File: src/rtl/key_entry_sequencer.sv
// -----------------------------------------------------------------------------
// key_entry_sequencer
//
// Sits between the board push-buttons and the lock FSM. Turns raw key levels
// into one-shot digit events, assembles PASSWORD_LENGTH digits into one word
// (first digit in the most-significant nibble), and offers that word to the
// FSM over a valid/ready handshake.
//
// Optional feature macro: KEY_SEQ_IDLE_TIMEOUT_EN
//   defined   -> an idle watchdog aborts a capture after MAX_IDLE quiet cycles
//                and pulses idle_timeout for one cycle.
//   undefined -> no watchdog; idle_timeout is tied low and a capture ends only
//                on completion or when enable drops.
//
// Ports
//   clock        in   system clock, rising edge
//   reset        in   asynchronous active-low reset
//   key          in   [3:0] button levels (already synchronised); value = digit
//   enable       in   level request from the FSM to capture a password
//   pwd_ready    in   FSM can accept the assembled password
//   pwd_valid    out  pwd_data holds a complete password
//   pwd_data     out  [4*PASSWORD_LENGTH-1:0] assembled digits
//   digit_count  out  digits captured so far
//   busy         out  high while capturing or presenting
//   idle_timeout out  one-cycle pulse when the watchdog aborts a capture
// -----------------------------------------------------------------------------
module key_entry_sequencer #(
    parameter int PASSWORD_LENGTH = 4,
    parameter int MAX_IDLE        = 50
) (
    input  logic                                 clock,
    input  logic                                 reset,
    input  logic [3:0]                           key,
    input  logic                                 enable,
    input  logic                                 pwd_ready,
    output logic                                 pwd_valid,
    output logic [4*PASSWORD_LENGTH-1:0]         pwd_data,
    output logic [$clog2(PASSWORD_LENGTH+1)-1:0] digit_count,
    output logic                                 busy,
    output logic                                 idle_timeout
);

    localparam int DW = 4 * PASSWORD_LENGTH;
    localparam int CW = $clog2(PASSWORD_LENGTH + 1);

    localparam logic [1:0] S_IDLE    = 2'd0;
    localparam logic [1:0] S_CAPTURE = 2'd1;
    localparam logic [1:0] S_PRESENT = 2'd2;

    if (PASSWORD_LENGTH < 1 || MAX_IDLE < 1) begin : g_bad_param
        $error("key_entry_sequencer: PASSWORD_LENGTH and MAX_IDLE must be >= 1");
    end

    logic [1:0]    state_q, state_d;
    logic [3:0]    key_prev_q;
    logic [DW-1:0] buf_q, buf_d;
    logic [CW-1:0] cnt_q, cnt_d;
    logic          press;

`ifdef KEY_SEQ_IDLE_TIMEOUT_EN
    localparam int IW = (MAX_IDLE > 1) ? $clog2(MAX_IDLE) : 1;
    logic [IW-1:0] idle_q, idle_d;
    logic          tmo_q, tmo_d;
    logic          expire;

    assign expire = (idle_q == IW'(MAX_IDLE - 1));
`endif

    // Rising edge from all-released to any key; held keys and changes between
    // two non-zero values do not retrigger.
    assign press = (key != 4'd0) && (key_prev_q == 4'd0);

    always_comb begin
        state_d = state_q;
        buf_d   = buf_q;
        cnt_d   = cnt_q;
`ifdef KEY_SEQ_IDLE_TIMEOUT_EN
        tmo_d   = 1'b0;
`endif
        case (state_q)
            S_IDLE: begin
                buf_d = '0;
                cnt_d = '0;
                if (enable) begin
                    state_d = S_CAPTURE;
                end
            end
            S_CAPTURE: begin
                // Dropping enable is a silent abort and outranks everything.
                if (!enable) begin
                    state_d = S_IDLE;
                    buf_d   = '0;
                    cnt_d   = '0;
                end else if (press) begin
                    buf_d = (buf_q << 4) | DW'(key);
                    cnt_d = cnt_q + CW'(1);
                    if (cnt_q == CW'(PASSWORD_LENGTH - 1)) begin
                        state_d = S_PRESENT;
                    end
                end
`ifdef KEY_SEQ_IDLE_TIMEOUT_EN
                // A press on the expiry cycle is handled above and wins.
                else if (expire) begin
                    state_d = S_IDLE;
                    buf_d   = '0;
                    cnt_d   = '0;
                    tmo_d   = 1'b1;
                end
`endif
            end
            S_PRESENT: begin
                if (pwd_ready) begin
                    state_d = S_IDLE;
                    buf_d   = '0;
                    cnt_d   = '0;
                end
            end
            default: begin
                state_d = S_IDLE;
                buf_d   = '0;
                cnt_d   = '0;
            end
        endcase
    end

`ifdef KEY_SEQ_IDLE_TIMEOUT_EN
    // Counts quiet cycles while capturing; zero outside CAPTURE so entry
    // always starts from a cleared counter.
    always_comb begin
        idle_d = '0;
        if (state_q == S_CAPTURE && !press) begin
            idle_d = idle_q + IW'(1);
        end
    end

    always_ff @(posedge clock or negedge reset) begin
        if (!reset) begin
            idle_q <= '0;
            tmo_q  <= 1'b0;
        end else begin
            idle_q <= idle_d;
            tmo_q  <= tmo_d;
        end
    end

    assign idle_timeout = tmo_q;
`else
    assign idle_timeout = 1'b0;
`endif

    always_ff @(posedge clock or negedge reset) begin
        if (!reset) begin
            state_q    <= S_IDLE;
            key_prev_q <= 4'd0;
            buf_q      <= '0;
            cnt_q      <= '0;
        end else begin
            state_q    <= state_d;
            key_prev_q <= key;
            buf_q      <= buf_d;
            cnt_q      <= cnt_d;
        end
    end

    assign pwd_valid   = (state_q == S_PRESENT);
    assign busy        = (state_q == S_CAPTURE) || (state_q == S_PRESENT);
    assign pwd_data    = buf_q;
    assign digit_count = cnt_q;

endmodule

File: config.mk
export PLATFORM = ihp-sg13g2
export DESIGN_NAME = key_entry_sequencer
export DESIGN_NICKNAME = d
export VERILOG_FILES = /design/src/rtl/key_entry_sequencer.sv
export SDC_FILE = /design/constraint.sdc
export NUM_CORES = 1
export LEC_CHECK = 0
export ABC_AREA = 1
export BUFFER_PORTS_ARGS = -buffer_cell sg13g2_buf_2
export CORE_MARGIN = 20
export CORE_UTILIZATION = 45
export DETAILED_ROUTE_END_ITERATION = 6
export PLACE_DENSITY = 0.7
export SLEW_MARGIN = 20
export SYNTH_ARGS = -nofsm -noshare
export SYNTH_HDL_FRONTEND = slang
export SYNTH_SLANG_ARGS = --single-unit
File: constraint.sdc
create_clock -name clock -period 1.7 [get_ports clock]
set_clock_uncertainty 0.05 [all_clocks]
set_input_delay 0.17 -clock clock [delete_from_list [all_inputs] [get_ports clock]]
set_output_delay 0.17 -clock clock [all_outputs]
set_load 0.005 [all_outputs]
==> summary.md, run 1 <==
| Metric | Value |
|---|---|
| Total GRT Usage | roughly 4.5% |
| Yosys top cell area share | 59.3% |
| Total Power | about 1.3 mW |
| Via Count | around 900 |
| Die area | roughly 12000 um2 |
| Core ar. | approximately 4300 um2 |
| Synth cell types | 18 |
| Most frequent cells after synthesis | nand2_1 (43), dfrbpq_1 (25), o21ai_1 (20), nor2_1 (6), inv_1 (5) |
| Crit Path Max Fanout | 8 |
| Post-DP HPWL | between 2000 and 3000 um |
| Row count | 17 |
| Avg Cell Area, Syn | 16.8 um2 |
| Total number of tap cells | 0 |
| Status | finished, final reports clean |
| Fin nets | ~170 |
| Clock Sinks | 25 |
| WL final | about 3700 um |
| Per-cell routed wire length | 22.0 um |
| CTS max path bufs | 2 |
| Area after DPL | roughly 2300 um2 |
| Sequential share of the synthesized area | between 50% and 60% |
| Fin crit share | approximately 75% |
| DRT antenna net count | 0 |
| Count leader, synth | nand2_1 |
| Max_slew headroom | between 90% and 100% |
| Final Slew Violations | 0 |
| Buffers on Ports | 28 |
| Unrepaired setup endpoints after global routing | false |
| Primary FF master, synth | dfrbpq_1 |
| Area contributors post-synth | dfrbpq_1 (59%), nand2_1 (15%), o21ai_1 (8.8%) |
| Critical Path RT | approximately 1.7 ns |
| Dominant cell type by area after synthesis | dfrbpq_1 |
| First-pass GRT wire length | 5550 um |
| Clock transition at the registers of the reported paths | 0.07 ns |
| Critical Path End Type | flop |
| Postcts setup bufs | 0 |
| Setup Crit Path Kind | in2reg |
| Initial antenna violation count | 0 |
| Final setup violation count | 0 |
| WL Metal3 | roughly 1600 um |
| Max-cap viol count | 0 |
| CTS hold repair buffers | 0 |
| DR iter-0 viols | 33 |
| Worst skew pair latency | approximately 0.2 ns |
| Cell count after synthesis | approximately 120 |
| Hold Vio Cnt, Final | 0 |
| H-tree depth | 2 |
| Tightest Hold Check Type | in2async |
| Initial core utilization | ~48% |
| #FFs+latches synth | 25 |
| Clock Tree Root | buf_2 |
| P&R area growth vs syn | 17.5% |
| Non-filler instance count after layout | 167 |
| CTS tree | built |
| Via density per instance | around 5.4 |
| Setup TNS | 0 ns |
| TritonRoute pass-1 iters | 5 |
| Largest net degree at the start of global routing | 9 |
| Pleak | roughly 130 nW |
| DRT Metal2 WL | 2050 um |
| Io pins | 30 |
| Fraction of layout instances using a drive strength above 1 | between 20% and 30% |
| Grt ovf | 0 |
| Die Height | ~110 um |
| Pwr/cell area | 545 nW/um2 |
| Placed cells | between 150 and 200 |
| Peak supply drop | about 4.7 mV |
| Syn Nets | between 100 and 150 |
| Post-route cell area | roughly 2400 um2 |
| Worst Reg-to-Reg Cells | 7 |
| Worst-margin pin slew | around 0.23 ns |
| Antenna cell count | 0 |
| Clock buffer count from CTS | 5 |
| Max-fanout violation count | 0 |
| Fmax achieved | around 780 MHz |
| Synthesis Warnings | 1 |
| Die Width | around 110 um |
| Placer Congestion | between 0.4 and 0.5 |
| DRC | 0 |
| Arrival @ worst endpoint | about 1.3 ns |
| Post-CTS resize count | 0 |
| Crit path launch type | primary input |
| Minimum clock period | around 1.3 ns |
| Vias in the first global route | 911 |
| Metal4 WL post-DR | 27 um |
| Post-Syn Area | ~2100 um2 |
-- worst max-delay path: stages --
cell and delay, ns:
dlygate4sd3_1 0.36, buf_2 0.08, nor2_1 0.06, nand2_1 0.07
nand2_1 0.06, nand2_2 0.08, nand2_2 0.09, buf_1 0.17
nand2_1 0.10, o21ai_1 0.06
-- logic make-up (layout without fill, tap and decap cells) --
group                  after synthesis  after routing  synth area share, %
flip-flops                          25             25                 59.3
AND/OR/NAND/NOR                     61             61                 23.1
AO/OA/AOI/OAI                       21             21                 9.23
other                                1              1                0.351
XOR/XNOR                             2              2                 1.41
buffers and inverters               13             57                 6.59
-- worst paths after layout --
kind                                       endpoint                      from  slack, ns
max                         pwd_data[7]$_DFFE_PN0P_                    key[1]       0.42
min                         pwd_data[6]$_DFFE_PN0P_                     reset       0.13
max reg2reg                 pwd_data[7]$_DFFE_PN0P_    state_q[0]$_DFFE_PN0P_       0.49
min reg2reg                pwd_data[13]$_DFFE_PN0P_  pwd_data[13]$_DFFE_PN0P_       0.25
max in group asynchronous   key_prev_q[1]$_DFF_PN0_                     reset       1.03
min in group clock           state_q[1]$_DFFE_PN0P_                 pwd_ready       0.15
-- registers in the layout, indices dropped and copies added (netlist names) --
| signal | cells |
|---|---|
| key_prev_q | 4 |
| pwd_data | 16 |
| digit_count | 3 |
| state_q | 2 |
-- metal layers --
metal   track usage [%]  vias up  share of wire [%]
Metal4                0        0               0.74
Metal3             7.12        8                 43
Metal2             11.6      396                 56
Metal1                -      495                  -
Metal5                0        -                  0
-- through the flow --
| stage | util [%] | hold slack (ns) | setup WS [ns] |
|---|---|---|---|
| after floorplan | - | 0.152 | 0.797 |
| after global placement | 53.2 | 0.227 | 0.569 |
| after detailed placement | 53.2 | 0.224 | 0.537 |
| after CTS | 54.7 | 0.00495 | 0.481 |
| after global routing | 56.2 | 0.112 | 0.351 |
| final | 56.2 | 0.128 | 0.421 |
-- layout make-up --
class | count | area [um2]
clock buffers | 5 | 45.4
inverters | 6 | 34.5
tie cells | 1 | 7.26
clock inverters | 3 | 16.3
flip-flops and latches | 25 | 1220
fillers | 253 | 1890
repair buffers | 43 | 401
multi-input cells | 84 | 697
-- cells in the final DEF, fill, tap and decap left out --
cell type      instances
a21oi_1                1
buf_1                 10
buf_2                 34
dfrbpq_1              25
dlygate4sd3_1          4
inv_1                  8
inv_2                  1
nand2_1               43
nand2_2                2
nand2b_1               3
nand2b_2               1
nand3_1                2
nand4_1                2
nor2_1                 6
nor2b_1                2
o21ai_1               20
tielo                  1
xor2_1                 2
-- where the power goes --
group	internal [mW]	total (mW)	switching [mW]
Sequential	0.869	0.907	0.0384
Clock	0.0645	0.186	0.122
Combinational	0.0976	0.229	0.131
(Power assumes the default switching activity.)
==> run 2, diff against run 1 <==
Settings changed: ABC_AREA 1 to 0.
Clock period 1.7 ns to 1.3 ns, I/O delays scaled along.
==> run 2 against run 1 <==
  * Synthesized cell count decreased by 9.8%
  * Global-route usage decreased by 0.098 points
  * Wire length decreased by 6.2%
  * Clock-buffer cell count unchanged
  * Cell area decreased by 2.4%
  * Sequential cell count unchanged
  * Highest routed layer unchanged
==> summary.md, run 2 <==
| Metric | Value |
|---|---|
| Setup Crit Path Kind | in2reg |
| Setup TNS | 0 ns |
| First-pass GRT wire length | around 5300 um |
| Clock Sinks | 25 |
| Post-DP HPWL | around 2700 um |
| Total Power | between 1 and 1.5 mW |
| Final setup violation count | 0 |
| Total GRT Usage | between 4 and 5% |
| P&R area growth vs syn | 17.4% |
| Max reg flops | 16 |
| Avg Cell Area, Syn | approximately 18 um2 |
| Most frequent cells after synthesis | dfrbpq_1 (25), inv_1 (18), o21ai_1 (17), nand3_1 (16) |
| Die Width | roughly 110 um |
| Fin crit share | a little over nine tenths |
| Post-Syn Area | slightly above 2000 um2 |
| Worst skew pair latency | 0.19 ns |
| Synth cell types | 24 |
| WL final | 3440 um |
| Dominant cell type by area after synthesis | dfrbpq_1 |
| Max-fanout violation count | 0 |
| DR iter-0 viols | 36 |
| Initial antenna violation count | 0 |
| Via density per instance | 5.46 |
| Die area | 11400 um2 |
| CTS hold repair buffers | 4 |
| CTS tree | built |
| Clock Tree Root | buf_2 |
| Core ar. | about 4300 um2 |
| Max_slew headroom | 91.0% |
| Simple-Gate Fraction of Synth Area | a little under a fifth |
| Metal4 WL post-DR | 49 um |
| Xor/xnor share of the synthesized area | less than 1% |
| DRC | 0 |
| Per-cell routed wire length | around 22 um |
| Yosys top cell area share | between 60% and 70% |
| Clock buffer count from CTS | 5 |
| Most frequent cells in the layout | buf_2 (33), dfrbpq_1 (25), inv_1 (21), o21ai_1 (17), nand3_1 (16) |
| Largest net degree at the start of global routing | 9 |
| Max-cap viol count | 0 |
| FF/Latch Area | 1220 um2 |
| Grt ovf | 0 |
| Placed cells | about 140 |
| CTS max path bufs | 2 |
| Die Height | 107 um |
| Postcts setup bufs | 0 |
| Via Count | around 840 |
| Fraction of layout instances using a drive strength above 1 | 24.0% |
| H-tree depth | 2 |
| Buffers on Ports | 28 |
| Fillcell total | ~250 |
| Unrepaired setup endpoints after global routing | false |
| Minimum clock period | ~1.2 ns |
| Primary FF master, synth | dfrbpq_1 |
| Row count | 17 |
| DRT Metal2 WL | a little over 2000 um |
| Commonest non-fill, non-tap cell in the layout | buf_2 |
| Post-CTS resize count | 0 |
| Worst-margin pin slew | ~0.23 ns |
| TritonRoute pass-1 iters | 4 |
| Area contributors post-synth | dfrbpq_1 (61%), o21ai_1 (7.6%), nand3_1 (7.2%) |
| Sequential share of the synthesized area | slightly above 60% |
| Cell count after synthesis | ~110 |
| Clock transition at the registers of the reported paths | 0.07 ns |
| Synthesis Warnings | 1 |
| Pwr/cell area | slightly below 600 nW/um2 |
| Fmax achieved | 802 MHz |
| Syn Nets | 119 |
| Final Slew Violations | 0 |
| Arrival @ worst endpoint | between 1 and 1.5 ns |
| Status | finished, final reports clean |
| Total number of tap cells | 0 |
| Antenna cell count | 0 |
| Placer Congestion | between 0.4 and 0.5 |
| DRT antenna net count | 0 |
| Peak supply drop | between 3 and 4 mV |
| Crit Path Max Fanout | 7 |
| Dpl ws | about 0.22 ns |
| Post-synthesis compound-gate area fraction | 9.80% |
| Critical Path End Type | flop |
| Io pins | 30 |
| Tightest Hold Check Type | in2async |
| Largest family of logic cells by synthesized area | simple AND/OR/NAND/NOR gates |
| Non-filler instance count after layout | 154 |
| #FFs+latches synth | 25 |
| Critical Path RT | ~1.3 ns |
| Vias in the first global route | 844 |
| Pleak | roughly 130 nW |
| Hold Vio Cnt, Final | 0 |
| Fin nets | 161 |
| Post-synthesis mux area share | 0% |
| Initial core utilization | between 40% and 50% |
| Area of the multi-input gates | ~590 um2 |
| Count leader, synth | dfrbpq_1 |
| Setup ws final | roughly 0.053 ns |
| WL Metal3 | around 1400 um |
| Crit path launch type | primary input |
run 2: cell count changes after synthesis, sizes merged, moves of 3 or more:
cell | previous run | this run
and2 | 0 | 3
inv | 6 | 18
nand2 | 45 | 4
nand2b | 4 | 1
nand3 | 2 | 16
nor2 | 6 | 2
nor2b | 2 | 5
o21ai | 20 | 17
run 2: power by group:
| part | internal (mW) | total (mW) | switching [mW] |
|---|---|---|---|
| Clock | 0.0841 | 0.232 | 0.148 |
| Sequential | 1.05 | 1.06 | 0.0135 |
| Combinational | 0.0336 | 0.0776 | 0.0439 |
| Total | 1.17 | 1.37 | 0.205 |
run 2: routing by layer:
metal	vias to the layer above	global-route usage [%]	share of wire [%]
Metal4	0	0	1.4
Metal2	365	12.5	59
Metal5	-	0	0
Metal3	8	6.07	39
Metal1	468	-	-
run 2: cell families (layout without fill, tap and decap cells):
family,after synthesis,in the layout
and+or+nand+nor,39,39
other,1,1
xor gates and xnor gates,1,1
AOI/OAI and AO/OA,21,21
DFF,25,25
buffers and inverters,24,67
run 2: through the flow:
step | hold slack, ns | util (%) | area (um2)
after global placement | 0.184 | 52.3 | 2240
final | 0.0979 | 55.2 | 2370
after CTS | 0.0960 | 55.2 | 2370
after global routing | 0.0859 | 55.2 | 2370
after floorplan | 0.112 | - | 2020
after detailed placement | 0.185 | 52.3 | 2240
run 2: final timing paths:
path / startpoint / endpoint / slack [ns] / cells after the start
hold reg to reg: pwd_data[14]$_DFFE_PN0P_ / pwd_data[14]$_DFFE_PN0P_ / 0.26 / 2
max in group asynchronous: reset / pwd_data[7]$_DFFE_PN0P_ / 0.81 / 2
setup reg to reg: key_prev_q[3]$_DFF_PN0_ / pwd_data[12]$_DFFE_PN0P_ / 0.19 / 5
min in group clock: pwd_ready / state_q[1]$_DFFE_PN0P_ / 0.10 / 3
hold / removal: reset / pwd_data[4]$_DFFE_PN0P_ / 0.1 / 1
setup / recovery: key[2] / pwd_data[4]$_DFFE_PN0P_ / 0.05 / 7
run 2: cell type report:
class                   count  share of cell area [%]
repair buffers             41                    16.2
clock inverters             3                   0.690
multi-input cells          61                    25.0
flip-flops and latches     25                    51.7
tie cells                   1                   0.307
inverters                  18                    4.14
clock buffers               5                    1.92
run 2: worst max-delay path: stages:
cell and delay [ns]:
dlygate4sd3_1 0.36, buf_2 0.09, or4_1 0.24, a21oi_2 0.10, nor2_2 0.09, buf_1 0.15
o21ai_1 0.11
==> run 3, diff against run 2 <==
==> constraint.sdc (replaced) <==
create_clock -name clock -period 1.3 [get_ports clock]
set_clock_uncertainty 0.05 [all_clocks]
set_input_delay 0.065 -clock clock [delete_from_list [all_inputs] [get_ports clock]]
set_output_delay 0.065 -clock clock [all_outputs]
set_load 0.005 [all_outputs]
==> run 3 against run 2 <==
  * Maximum frequency increased by 3.4%
  * Sequential cell count stayed put
  * Cell area is 0.69% higher
  * Setup slack gained 0.041 ns
  * Sequential power barely moved
  * Critical path depth is the same
  * Non-clock buffer count rose by 1
  * Final cell count up 0.65%
  * First-iteration DRC count up 47%
  * Combinational power is 3.5% higher
==> summary.md, run 3 (same netlist as run 2, synthesis figures left out) <==
| Metric | Value |
|---|---|
| Status | finished, final reports clean |
| Hold slack final | about 0.026 ns |
| Placer Congestion | about 0.50 |
| Clock network fraction of total power | 17.6% |
| TritonRoute pass-1 iters | 4 |
| Placed cells | ~140 |
| Internal power | about 1.2 mW |
| Via density per instance | approximately 5.5 |
| Crit path launch type | primary input |
| Largest net degree at the start of global routing | 9 |
| Dpl ws | between 0.2 and 0.25 ns |
| Critical path's slowest cell | dlygate4sd3_1 |
| Max reg flops | 16 |
| Tightest Hold Check Type | in2reg |
| Peak supply drop | 2.93 mV |
| Total GRT Usage | between 4 and 5% |
| Area after DPL | between 2000 and 2500 um2 |
| Fraction of layout instances using a drive strength above 1 | between 20% and 30% |
| Clock buffer count from CTS | 5 |
| Die Height | approximately 110 um |
| Most frequent cells in the layout | buf_2 (33), dfrbpq_1 (25), inv_1 (21), o21ai_1 (17), nand3_1 (16) |
| Core ar. | ~4300 um2 |
| Clock Tree Root | buf_2 |
| Max-cap viol count | 0 |
| WL final | approximately 3400 um |
| Comb pwr share | under 10% |
| Post-DP HPWL | roughly 2700 um |
| Finished Core Util | between 50% and 60% |
| Total number of tap cells | 0 |
| Max_slew headroom | ~91% |
| DR iter-0 viols | 53 |
| Post-route cell area | approximately 2400 um2 |
| Setup Crit Path Kind | in2reg |
| Minimum clock period | between 1 and 1.5 ns |
| Seq pwr share | about three quarters |
| Pleak | 130 nW |
| Slowest cell delay on critical path | about 0.37 ns |
| Total Power | about 1.4 mW |
| DRT antenna net count | 0 |
| Final setup violation count | 0 |
| Initial core utilization | around 47% |
| Via Count | between 800 and 900 |
| Post-CTS resize count | 0 |
| Die Width | 107 um |
| Vias in the first global route | just under 900 |
| Final Slew Violations | 0 |
| Per-cell routed wire length | ~22 um |
| Unrepaired setup endpoints after global routing | false |
| CTS max path bufs | 2 |
| Critical Path RT | around 1.3 ns |
| Sw Ratio | 15.7% |
| Critical Path End Type | flop |
| H-tree depth | 2 |
| Pwr/cell area | just under 600 nW/um2 |
| Clock Sinks | 25 |
| Crit Path Max Fanout | 8 |
| Antenna cell count | 0 |
| Worst skew pair latency | 0.21 ns |
| Arrival @ worst endpoint | around 1.2 ns |
| P&R area growth vs syn | 18.2% |
| Grt ovf | 0 |
| DRC | 0 |
| Fillcell total | ~240 |
| Row count | 17 |
| Critical-path cell list | dlygate4sd3_1 -> buf_2 -> or4_1 -> a21oi_2 -> nor2_2 -> buf_1 -> o21ai_1 |
| First-pass GRT wire length | 5390 um |
| Fin nets | approximately 160 |
| Setup TNS | 0 ns |
| Buffers on Ports | 28 |
| Io pins | 30 |
| CTS tree | built |
| Initial antenna violation count | 0 |
| Sw power | 0.217 mW |
| Commonest non-fill, non-tap cell in the layout | buf_2 |
| Fin crit share | ~93% |
| Setup ws final | between 0.09 and 0.1 ns |
| Die area | between 10000 and 15000 um2 |
| Max-fanout violation count | 0 |
| Non-filler instance count after layout | ~160 |
| Worst-margin pin slew | 0.233 ns |
| Fmax achieved | approximately 830 MHz |
| Hold Vio Cnt, Final | 0 |
| Clock transition at the registers of the reported paths | ~0.070 ns |
run 3: cell types whose count changed in the layout (fill, tap and decap cells not counted):
cell	change
dlygate4sd3_1	+1
run 3: layer usage:
layer	vias to the layer above	wire, um	GRT usage (%)
Metal1	471	-	-
Metal4	0	55	0
Metal2	364	2000	11.9
Metal5	-	0	0
Metal3	14	1390	6.92
run 3: layout make-up:
cell class	instances	area [um2]	area share [%]
inverter	18	98.0	4.11
sequential	25	1220	51.4
tie	1	7.26	0.304
timing repair buffer	42	401	16.8
multi-input combinational	61	591	24.8
clock inverter	3	16.3	0.685
clock buffer	5	45.4	1.90
run 3: final timing paths:
path	depth (start not counted)	from	slack (ns)	to
min in group asynchronous	2	reset	0.37	pwd_data[1]$_DFFE_PN0P_
max in group asynchronous	3	reset	0.53	pwd_data[11]$_DFFE_PN0P_
worst max register to register	5	key_prev_q[3]$_DFF_PN0_	0.19	pwd_data[8]$_DFFE_PN0P_
worst max-delay path	7	key[2]	0.09	pwd_data[8]$_DFFE_PN0P_
worst min register to register	2	pwd_data[11]$_DFFE_PN0P_	0.26	pwd_data[15]$_DFFE_PN0P_
worst min-delay path	3	pwd_ready	0.03	state_q[1]$_DFFE_PN0P_
run 3: timing repair:
item | 4_1_cts | 5_1_grt
hold buffers | 5 | 0
setup buffers | 0 | 0
setup endpoints to repair | 0 | 0
hold endpoints to repair | 10 | 0
run 3: power groups by stage:
stage	Clock (mW)	Sequential (mW)	Combinational, mW
floorplan	0	1.08	0.0387
global placement	0	1.08	0.0693
detailed placement	0	1.08	0.0717
CTS	0.250	1.06	0.0813
global route	0.278	1.06	0.0891
finish	0.244	1.06	0.0803
run 3: critical path: cells and delay by family:
family | cells | cell delay (ns)
compound gates | 2 | 0.23
buf+inv | 3 | 0.60
simple gates | 2 | 0.35
